==> config.mk <==
export PLATFORM = ihp-sg13g2
export DESIGN_NAME = mc68k_bus_sequencer_flat
export DESIGN_NICKNAME = d
export VERILOG_FILES = /design/src/rtl/mc68k_bus_sequencer_if.sv /design/src/rtl/mc68k_bus_sequencer.sv /design/src/flat_wrapper.sv
export SDC_FILE = /design/constraint.sdc
export NUM_CORES = 1
export LEC_CHECK = 0
export BUFFER_PORTS_ARGS = -buffer_cell sg13g2_buf_4
export CAP_MARGIN = 30
export CORE_UTILIZATION = 59
export CTS_BUF_LIST = sg13g2_buf_4
export CTS_CLUSTER_SIZE = 7
export DETAILED_ROUTE_END_ITERATION = 8
export GPL_ROUTABILITY_DRIVEN = 0
export PLACE_DENSITY = 0.85
export SLEW_MARGIN = 20
export SYNTH_ARGS = -nofsm -noshare
export SYNTH_HDL_FRONTEND = slang
export SYNTH_SLANG_ARGS = --single-unit
==> constraint.sdc <==
create_clock -name SYS_CLK -period 9 [get_ports SYS_CLK]
set_clock_uncertainty 0.1 [all_clocks]
set_input_delay 0.9 -clock SYS_CLK [delete_from_list [all_inputs] [get_ports SYS_CLK]]
set_output_delay 0.9 -clock SYS_CLK [all_outputs]
set_load 0.01 [all_outputs]
==> src/rtl/mc68k_bus_sequencer_if.sv <==
// Pi-side request/response handshake plus the 68000 bus pins owned by the bus sequencer.
// The sequencer takes the slave view; the Pi-side decoder and bus model take the master view.
interface mc68k_bus_sequencer_if;
    logic        REQ;
    logic        REQ_RNW;
    logic [22:0] REQ_ADDR;
    logic [15:0] REQ_WDATA;
    logic        REQ_UDS;
    logic        REQ_LDS;
    logic [2:0]  REQ_FC;
    logic        BUSY;
    logic        ACK;
    logic        ERR;
    logic [15:0] RDATA;
    logic [22:0] A_OUT;
    logic [2:0]  FC_OUT;
    logic [15:0] D_OUT;
    logic        A_DRIVE;
    logic        FC_DRIVE;
    logic        D_DRIVE;
    logic        CTRL_DRIVE;
    logic        nAS_OUT;
    logic        nUDS_OUT;
    logic        nLDS_OUT;
    logic        RnW_OUT;
    logic [15:0] D_IN;
    logic        nDTACK;
    logic        nBERR;

    modport slave (
        input  REQ, REQ_RNW, REQ_ADDR, REQ_WDATA, REQ_UDS, REQ_LDS, REQ_FC,
        input  D_IN, nDTACK, nBERR,
        output BUSY, ACK, ERR, RDATA,
        output A_OUT, FC_OUT, D_OUT, A_DRIVE, FC_DRIVE, D_DRIVE, CTRL_DRIVE,
        output nAS_OUT, nUDS_OUT, nLDS_OUT, RnW_OUT
    );

    modport master (
        output REQ, REQ_RNW, REQ_ADDR, REQ_WDATA, REQ_UDS, REQ_LDS, REQ_FC,
        output D_IN, nDTACK, nBERR,
        input  BUSY, ACK, ERR, RDATA,
        input  A_OUT, FC_OUT, D_OUT, A_DRIVE, FC_DRIVE, D_DRIVE, CTRL_DRIVE,
        input  nAS_OUT, nUDS_OUT, nLDS_OUT, RnW_OUT
    );
endinterface

==> src/rtl/mc68k_bus_sequencer.sv <==
// Runs one 68000 bus cycle (S0-S7) per Pi request, stepping on synchronised MC_CLK edges
// in the SYS_CLK domain, with DTACK wait states, BERR and wait-state timeout termination.
module mc68k_bus_sequencer #(
    parameter int unsigned TIMEOUT = 256
) (
    input  logic                  SYS_CLK,
    input  logic                  SYS_RESET,
    input  logic                  MC_CLK,
    mc68k_bus_sequencer_if.slave  bus
);
    typedef enum logic [3:0] {
        ST_IDLE, ST_S0, ST_S1, ST_S2, ST_S3, ST_S4, ST_S5, ST_S6, ST_S7
    } state_t;

    logic [2:0] mc_sync_q;
    logic [1:0] dtack_sync_q;
    logic [1:0] berr_sync_q;

    // NOTE: non-blocking assignments make every flop sample the previous stage's old value;
    // blocking ones would collapse the synchroniser chain into a single flop.
    always_ff @(posedge SYS_CLK or posedge SYS_RESET) begin
        if (SYS_RESET) begin
            mc_sync_q    <= '0;
            dtack_sync_q <= '1;
            berr_sync_q  <= '1;
        end else begin
            mc_sync_q    <= {mc_sync_q[1:0], MC_CLK};
            dtack_sync_q <= {dtack_sync_q[0], bus.nDTACK};
            berr_sync_q  <= {berr_sync_q[0], bus.nBERR};
        end
    end

    logic mc_rise, mc_fall, dtack_n, berr_n;
    assign mc_rise = mc_sync_q[1] & ~mc_sync_q[2];
    assign mc_fall = ~mc_sync_q[1] & mc_sync_q[2];
    assign dtack_n = dtack_sync_q[1];
    assign berr_n  = berr_sync_q[1];

    state_t      state_q;
    logic        busy_q, ack_q, err_q, err_pend_q;
    logic [15:0] rdata_q;
    logic        lat_rnw_q, lat_uds_q, lat_lds_q;
    logic [22:0] lat_addr_q;
    logic [15:0] lat_wdata_q;
    logic [2:0]  lat_fc_q;
    logic [22:0] a_q;
    logic [2:0]  fc_q;
    logic [15:0] d_q;
    logic        a_drv_q, fc_drv_q, d_drv_q, ctrl_drv_q;
    logic        as_n_q, uds_n_q, lds_n_q, rnw_q;
    logic [8:0]  tmo_cnt_q;

    logic [9:0]  tmo_inc;
    logic        tmo_hit;
    assign tmo_inc = {1'b0, tmo_cnt_q} + 10'd1;
    assign tmo_hit = (tmo_inc >= 10'(TIMEOUT));

    always_ff @(posedge SYS_CLK or posedge SYS_RESET) begin
        if (SYS_RESET) begin
            state_q     <= ST_IDLE;
            busy_q      <= 1'b0;
            ack_q       <= 1'b0;
            err_q       <= 1'b0;
            err_pend_q  <= 1'b0;
            rdata_q     <= '0;
            lat_rnw_q   <= 1'b1;
            lat_uds_q   <= 1'b0;
            lat_lds_q   <= 1'b0;
            lat_addr_q  <= '0;
            lat_wdata_q <= '0;
            lat_fc_q    <= '0;
            a_q         <= '0;
            fc_q        <= '0;
            d_q         <= '0;
            a_drv_q     <= 1'b0;
            fc_drv_q    <= 1'b0;
            d_drv_q     <= 1'b0;
            ctrl_drv_q  <= 1'b0;
            as_n_q      <= 1'b1;
            uds_n_q     <= 1'b1;
            lds_n_q     <= 1'b1;
            rnw_q       <= 1'b1;
            tmo_cnt_q   <= '0;
        end else begin
            ack_q <= 1'b0;
            if (bus.REQ && !busy_q) begin
                busy_q      <= 1'b1;
                err_q       <= 1'b0;
                lat_rnw_q   <= bus.REQ_RNW;
                lat_addr_q  <= bus.REQ_ADDR;
                lat_wdata_q <= bus.REQ_WDATA;
                lat_fc_q    <= bus.REQ_FC;
                // Neither lane selected means a word access: both strobes.
                lat_uds_q   <= bus.REQ_UDS | ~bus.REQ_LDS;
                lat_lds_q   <= bus.REQ_LDS | ~bus.REQ_UDS;
            end

            case (state_q)
                ST_IDLE: if (mc_rise && busy_q) begin
                    state_q    <= ST_S0;
                    a_q        <= lat_addr_q;
                    fc_q       <= lat_fc_q;
                    rnw_q      <= lat_rnw_q;
                    a_drv_q    <= 1'b1;
                    fc_drv_q   <= 1'b1;
                    ctrl_drv_q <= 1'b1;
                    tmo_cnt_q  <= '0;
                    err_pend_q <= 1'b0;
                end
                ST_S0: if (mc_fall) state_q <= ST_S1;
                ST_S1: if (mc_rise) begin
                    state_q <= ST_S2;
                    as_n_q  <= 1'b0;
                    if (lat_rnw_q) begin
                        uds_n_q <= ~lat_uds_q;
                        lds_n_q <= ~lat_lds_q;
                    end else begin
                        d_q     <= lat_wdata_q;
                        d_drv_q <= 1'b1;
                    end
                end
                ST_S2: if (mc_fall) state_q <= ST_S3;
                ST_S3: if (mc_rise) begin
                    state_q <= ST_S4;
                    if (!lat_rnw_q) begin
                        uds_n_q <= ~lat_uds_q;
                        lds_n_q <= ~lat_lds_q;
                    end
                end
                ST_S4: if (mc_fall) begin
                    if (!berr_n || (dtack_n && tmo_hit)) begin
                        state_q    <= ST_S7;
                        err_pend_q <= 1'b1;
                        as_n_q     <= 1'b1;
                        uds_n_q    <= 1'b1;
                        lds_n_q    <= 1'b1;
                    end else if (!dtack_n) begin
                        state_q <= ST_S5;
                    end
                    if (berr_n && dtack_n && !tmo_inc[9]) tmo_cnt_q <= tmo_inc[8:0];
                end
                ST_S5: if (mc_rise) state_q <= ST_S6;
                ST_S6: if (mc_fall) begin
                    state_q <= ST_S7;
                    if (lat_rnw_q) rdata_q <= bus.D_IN;
                    as_n_q  <= 1'b1;
                    uds_n_q <= 1'b1;
                    lds_n_q <= 1'b1;
                end
                ST_S7: if (mc_rise) begin
                    state_q    <= ST_IDLE;
                    a_drv_q    <= 1'b0;
                    fc_drv_q   <= 1'b0;
                    d_drv_q    <= 1'b0;
                    ctrl_drv_q <= 1'b0;
                    rnw_q      <= 1'b1;
                    ack_q      <= 1'b1;
                    err_q      <= err_pend_q;
                    busy_q     <= 1'b0;
                end
                default: state_q <= ST_IDLE;
            endcase
        end
    end

    assign bus.BUSY       = busy_q;
    assign bus.ACK        = ack_q;
    assign bus.ERR        = err_q;
    assign bus.RDATA      = rdata_q;
    assign bus.A_OUT      = a_q;
    assign bus.FC_OUT     = fc_q;
    assign bus.D_OUT      = d_q;
    assign bus.A_DRIVE    = a_drv_q;
    assign bus.FC_DRIVE   = fc_drv_q;
    assign bus.D_DRIVE    = d_drv_q;
    assign bus.CTRL_DRIVE = ctrl_drv_q;
    assign bus.nAS_OUT    = as_n_q;
    assign bus.nUDS_OUT   = uds_n_q;
    assign bus.nLDS_OUT   = lds_n_q;
    assign bus.RnW_OUT    = rnw_q;
endmodule
==> src/flat_wrapper.sv <==
// flat-port wrapper written by rule: the top's interface ports become plain ports
module mc68k_bus_sequencer_flat 
#(
    parameter int unsigned TIMEOUT = 256
)
  (SYS_CLK, SYS_RESET, MC_CLK, bus_REQ, bus_REQ_RNW, bus_REQ_ADDR, bus_REQ_WDATA, bus_REQ_UDS, bus_REQ_LDS, bus_REQ_FC, bus_D_IN, bus_nDTACK, bus_nBERR, bus_BUSY, bus_ACK, bus_ERR, bus_RDATA, bus_A_OUT, bus_FC_OUT, bus_D_OUT, bus_A_DRIVE, bus_FC_DRIVE, bus_D_DRIVE, bus_CTRL_DRIVE, bus_nAS_OUT, bus_nUDS_OUT, bus_nLDS_OUT, bus_RnW_OUT);
  mc68k_bus_sequencer_if bus_i ();
  input  logic SYS_CLK;
  input  logic SYS_RESET;
  input  logic MC_CLK;
  input wire logic [$bits(bus_i.REQ)-1:0] bus_REQ;
  input wire logic [$bits(bus_i.REQ_RNW)-1:0] bus_REQ_RNW;
  input wire logic [$bits(bus_i.REQ_ADDR)-1:0] bus_REQ_ADDR;
  input wire logic [$bits(bus_i.REQ_WDATA)-1:0] bus_REQ_WDATA;
  input wire logic [$bits(bus_i.REQ_UDS)-1:0] bus_REQ_UDS;
  input wire logic [$bits(bus_i.REQ_LDS)-1:0] bus_REQ_LDS;
  input wire logic [$bits(bus_i.REQ_FC)-1:0] bus_REQ_FC;
  input wire logic [$bits(bus_i.D_IN)-1:0] bus_D_IN;
  input wire logic [$bits(bus_i.nDTACK)-1:0] bus_nDTACK;
  input wire logic [$bits(bus_i.nBERR)-1:0] bus_nBERR;
  output wire logic [$bits(bus_i.BUSY)-1:0] bus_BUSY;
  output wire logic [$bits(bus_i.ACK)-1:0] bus_ACK;
  output wire logic [$bits(bus_i.ERR)-1:0] bus_ERR;
  output wire logic [$bits(bus_i.RDATA)-1:0] bus_RDATA;
  output wire logic [$bits(bus_i.A_OUT)-1:0] bus_A_OUT;
  output wire logic [$bits(bus_i.FC_OUT)-1:0] bus_FC_OUT;
  output wire logic [$bits(bus_i.D_OUT)-1:0] bus_D_OUT;
  output wire logic [$bits(bus_i.A_DRIVE)-1:0] bus_A_DRIVE;
  output wire logic [$bits(bus_i.FC_DRIVE)-1:0] bus_FC_DRIVE;
  output wire logic [$bits(bus_i.D_DRIVE)-1:0] bus_D_DRIVE;
  output wire logic [$bits(bus_i.CTRL_DRIVE)-1:0] bus_CTRL_DRIVE;
  output wire logic [$bits(bus_i.nAS_OUT)-1:0] bus_nAS_OUT;
  output wire logic [$bits(bus_i.nUDS_OUT)-1:0] bus_nUDS_OUT;
  output wire logic [$bits(bus_i.nLDS_OUT)-1:0] bus_nLDS_OUT;
  output wire logic [$bits(bus_i.RnW_OUT)-1:0] bus_RnW_OUT;
  assign bus_i.REQ = bus_REQ;
  assign bus_i.REQ_RNW = bus_REQ_RNW;
  assign bus_i.REQ_ADDR = bus_REQ_ADDR;
  assign bus_i.REQ_WDATA = bus_REQ_WDATA;
  assign bus_i.REQ_UDS = bus_REQ_UDS;
  assign bus_i.REQ_LDS = bus_REQ_LDS;
  assign bus_i.REQ_FC = bus_REQ_FC;
  assign bus_i.D_IN = bus_D_IN;
  assign bus_i.nDTACK = bus_nDTACK;
  assign bus_i.nBERR = bus_nBERR;
  assign bus_BUSY = bus_i.BUSY;
  assign bus_ACK = bus_i.ACK;
  assign bus_ERR = bus_i.ERR;
  assign bus_RDATA = bus_i.RDATA;
  assign bus_A_OUT = bus_i.A_OUT;
  assign bus_FC_OUT = bus_i.FC_OUT;
  assign bus_D_OUT = bus_i.D_OUT;
  assign bus_A_DRIVE = bus_i.A_DRIVE;
  assign bus_FC_DRIVE = bus_i.FC_DRIVE;
  assign bus_D_DRIVE = bus_i.D_DRIVE;
  assign bus_CTRL_DRIVE = bus_i.CTRL_DRIVE;
  assign bus_nAS_OUT = bus_i.nAS_OUT;
  assign bus_nUDS_OUT = bus_i.nUDS_OUT;
  assign bus_nLDS_OUT = bus_i.nLDS_OUT;
  assign bus_RnW_OUT = bus_i.RnW_OUT;
  mc68k_bus_sequencer #(.TIMEOUT(TIMEOUT)) u_core (.SYS_CLK(SYS_CLK), .SYS_RESET(SYS_RESET), .MC_CLK(MC_CLK), .bus(bus_i));
endmodule
After elaboration in Yosys (flattened, before gate mapping)
Index checks and enable logic that the tools add are counted.

Memories kept: 0. ROM bits: 0. Latch bits: 0. Word-level logic and storage cells: 135. Bits in writable memories: 0. Flip-flop bits (word level): 133. Input bits: 67. Output and inout bits: 69.

$mul: 0. Muxes and demuxes: 49. Shift-type cells: 0. Add/subtract/negate cells: 1. Reductions and logical operators: 25. Equality and inequality tests: 23. Order comparisons: 1. Div/mod/pow operators: 0. Bitwise gates (word level): 11.

Operator list (number): 4-bit 2-to-1 mux (11); 4-bit case mux with 9 select lines (1); 9-bit 2-to-1 mux (3); 1-bit 2-to-1 mux (26); 2-bit by 1-bit != test with 1-bit output, second input constant (12); 9-bit case mux with 2 select lines (1); 4-bit by 3-bit equality test with 1-bit output, second input constant (4); 4-bit AND reduction (3); 9-bit by 1-bit adder with 10-bit output, second input constant (1); 10-bit by 9-bit >= comparator with 1-bit output, second input constant (1); 10-bit AND reduction (1); 3-bit AND reduction (3); 4-bit by 2-bit equality test with 1-bit output, second input constant (2); 1-bit case mux with 2 select lines (4); 1-bit case mux with 4 select lines (2); 8-bit AND reduction (1); 1-bit NOT (7); 2-bit nonzero test (3); 1-bit logical AND (5); 5-bit AND reduction (1); 4-bit by 1-bit equality test with 1-bit output, second input constant (1); 4-bit equality test, second input constant (1); 4-bit zero test (1); 2-bit != test, second input constant (2); 9 further kinds (13).

Longest topological paths before layout
Depth in word-level cells: 7. Depth in mapped cells: 8. Depth with buffers taken out: 5.

Least setup slack after synthesis
No wires, ideal clock.

Kind: in2reg. Start point: input port bus_REQ. End point: register u_core.lat_addr_q[0]. Arrival time: 1.526 ns. Stages on the path: 5. Path buffers: 3. Setup slack: 7.253 ns. Setup time: 0.122 ns. Required time: 8.778 ns. Path through: nor2b_1 > buf_1 > buf_2 > buf_2 > mux2_1.

Longest elaborated chain between the ends: 1.

RTL lines: start: declaration (line flat_wrapper.sv:11) `input wire logic [$bits(bus_i.REQ)-1:0] bus_REQ;`; 1-bit logical AND (line mc68k_bus_sequencer.sv:86) `if (bus.REQ && !busy_q) begin`; end signal: assignment (line mc68k_bus_sequencer.sv:90) `lat_addr_q <= bus.REQ_ADDR;`; end: declaration (line mc68k_bus_sequencer.sv:43) `logic [22:0] lat_addr_q;`.

Every way passes these cells. A chain may end at the register's enable or synchronous reset.

Worst setup path after layout
Start point: input port bus_REQ. End point: register u_core.lat_addr_q[18].

The elaborated chain is that of the path after synthesis.

==> flow_summary.ini <==
[setup_path]
cp-end-kind = register
worstPathCellList = buf_4 -> nor2b_1 -> buf_1 -> buf_1 -> buf_1 -> buf_1 -> mux2_1
regToRegEndpoint = u_core.bus.A_OUT[15]$_DFFE_PP0P_
cp.arrival_ps = 2320
cp_common_cell = buf_1
r2r_start = u_core.mc_sync_q[1]$_DFF_PP0_
slowest_delay_ps = 270
crit_type = in -> reg
rr_worst_depth = 5
reg2reg_slack_ps = 7180
cp_slowest_cell = buf_1
worstPathMaxFanout = 8
required_ps = 9160
cp-start-kind = primary input

[layout]
fin_area_um2 = 12700
insertedDiodeCount = 0
syn2layout_area_growth_pct = 26.8
nNetsFinal = 670
drive_gt1_share_pct = 32.0
layout_common_cells = 184 x buf_4, 133 x dfrbpq_1, 103 x mux2_1
final_common_cell = buf_4
fillers = 593

[synth]
synth_area_leaders = dfrbpq_1 65%, mux2_1 19%, nor2_1 1.2%
yosysSeqAreaShare_pct = 65.1
synth.top_cell.area_share_pct = 65.1
syn-cell-area_um2 = 10000
yosysTopAreaCell = dfrbpq_1
yosys_warnings = 1
synth.distinct_cells = 34
synth_area_per_cell_um2 = 25.1
syn_inst = 399
synth_seq_cells = 133
syn_nets = 466

[timing]
hold_violations = 0
rsz0062_at_grt = no
timing.fmax_ghz = 0.463
slew_headroom_pct = 79.1
tightest_slew_ps = 524
period_minus_slack_ps = 2160
drv_fanout = 1
maxSlewViolCount = 0
setup_tns_ps = 0
period_share_pct = 24.0
finalSetupViolCount = 0

[floorplanning]
rows = 34
dieArea_um2 = 27300
ioPinCount = 136
start_util_pct = 60.1
coreArea_um2 = 16700
well_tap_count = 0
die_x_um = 165
die_h_um = 165

[power_and_ir_drop]
ir_drop_mv = 2.49
powerDensity_nw_per_um2 = 149
p_leak_nw = 365

[detailed_routing]
first_pass_iters = 4
wl_um = 17800
drt-vias-per-instance = 6.02
drt_iter0_drc = 208
avgRoutedWirePerCell_um = 29.4
drtAntennaViolNets = 0
vias = 3651
drc = 0

[cts]
cts_tree = built
cts_max_level = 5
ctsHoldBuffers = 0
clockBufferDepth = 3
clk_latency_ps = 380
cts_inserted_buffers = 49
clockRootBuffer = buf_4
clock_sinks = 133
ctsResizeCount = 0
cts_setup_buffers = 0
clkTransAtPathRegs_ps = 40

[worst_hold_path]
min_path_cells = 0
timing.hold.worst.start = u_core.dtack_sync_q[0]$_DFF_PP1_
holdPathEnd = u_core.dtack_sync_q[1]$_DFF_PP1_
hold_path.class = reg -> reg

[outcome]
status = finished with violations
violations = fanout limit

[grt]
gr-usage-metal4_pct = 0
grt.overflow.total = 0
grt_max_degree = 17
globalRoutemetal2Util_pct = 22.9
grt_antenna_before_repair = 0
track_usage_pct = 9.03
grt_pass1_wl_um = 27700
grt_pass1_vias = 4064
use_metal3_pct = 14.2
busiest_layer = Metal2

[placed_design]
hpwl_um = 13800
port_buffers = 135
placed_area_um2 = 12000

[job]
max_cap_violations = 0
-- state kept, by name (all words and copies together), names as in the netlist, 2 cells and up --
| signal | count |
|---|---|
| u_core.state_q | 4 |
| u_core.bus.D_OUT | 16 |
| u_core.lat_addr_q | 23 |
| u_core.mc_sync_q | 3 |
| u_core.lat_wdata_q | 16 |
| u_core.berr_sync_q | 2 |
| u_core.dtack_sync_q | 2 |
| u_core.bus.FC_OUT | 3 |
| u_core.bus.A_OUT | 23 |
| u_core.lat_fc_q | 3 |
| u_core.tmo_cnt_q | 9 |
| u_core.bus.RDATA | 16 |
-- power by group --
part           internal, mW  switching, mW
registers              1.07         0.0834
logic                 0.243          0.141
clock network         0.200          0.152
-- how the worst max path moves through the flow --
| stage | startpoint | endpoint | depth (start not counted) |
|---|---|---|---|
| final | bus_REQ | u_core.lat_addr_q[18]$_DFFE_PP0P_ | 7 |
| after global routing | bus_REQ | u_core.lat_addr_q[18]$_DFFE_PP0P_ | 7 |
| after CTS | bus_REQ | u_core.lat_addr_q[18]$_DFFE_PP0P_ | 7 |
| after detailed placement | bus_REQ | u_core.lat_addr_q[18]$_DFFE_PP0P_ | 7 |
| after global placement | bus_REQ | u_core.lat_addr_q[17]$_DFFE_PP0P_ | 7 |
| after floorplan | SYS_RESET | u_core.berr_sync_q[0]$_DFF_PP1_ | 1 |
-- through the flow --
step / instances / hold slack (ps) / utilization, % / power [mW] / worst slack [ps]
finish: 606 / 87.1 / 76.2 / 1.89 / 6840
global route: 606 / 98.2 / 76.2 / 1.97 / 6780
CTS: 606 / 91.8 / 76.2 / 1.90 / 6870
detailed placement: 552 / 84.5 / 71.8 / 1.55 / 6470
global placement: 552 / 85.5 / 71.8 / 1.53 / 6530
floorplan: 399 / 83.6 / - / 1.34 / 5520
-- synth_stat cells (all sizes together) --
cell	count
or2	4
buf	22
mux2	103
o21ai	11
dfrbpq	133
a221oi	2
and3	5
nand3b	1
and4	2
a22oi	1
a21o	2
nand3	10
and2	3
nand2	12
nor2	17
nand2b	5
nor2b	11
nor4	5
nand4	7
a21oi	9
nor3	11
xnor2	5
inv	18
-- critical path, delay by kind of cell --
family,cells,cell delay [ps]
muxes,1,220
and+or+nand+nor,1,230
buffers and inverters,5,960
-- routing by layer --
layer / wire, um / share of wire (%)
Metal4: 267 / 1.5
Metal3: 8090 / 45
Metal2: 9430 / 53
Metal5: 0 / 0
-- kinds of logic (layout without fill, tap and decap cells) --
logic type	count (synthesis)	count (layout)	share of synthesized area, %
AO/OA/AOI/OAI	25	25	2.52
XOR/XNOR	5	5	0.725
buffers and inverters	40	247	4.04
flip-flops	133	133	65.1
multiplexers	103	103	18.7
AND/OR/NAND/NOR	93	93	8.95
-- area by class of cell --
cell class	count	area, um2	share of cell area [%]
Sequential cell	133	6520	51.3
Multi-Input combinational cell	226	3090	24.3
Timing Repair Buffer	175	2250	17.7
Clock buffer	49	711	5.60
Inverter	18	98.0	0.772
Clock inverter	5	27.2	0.214
Power figures use the tool's default switching activity.
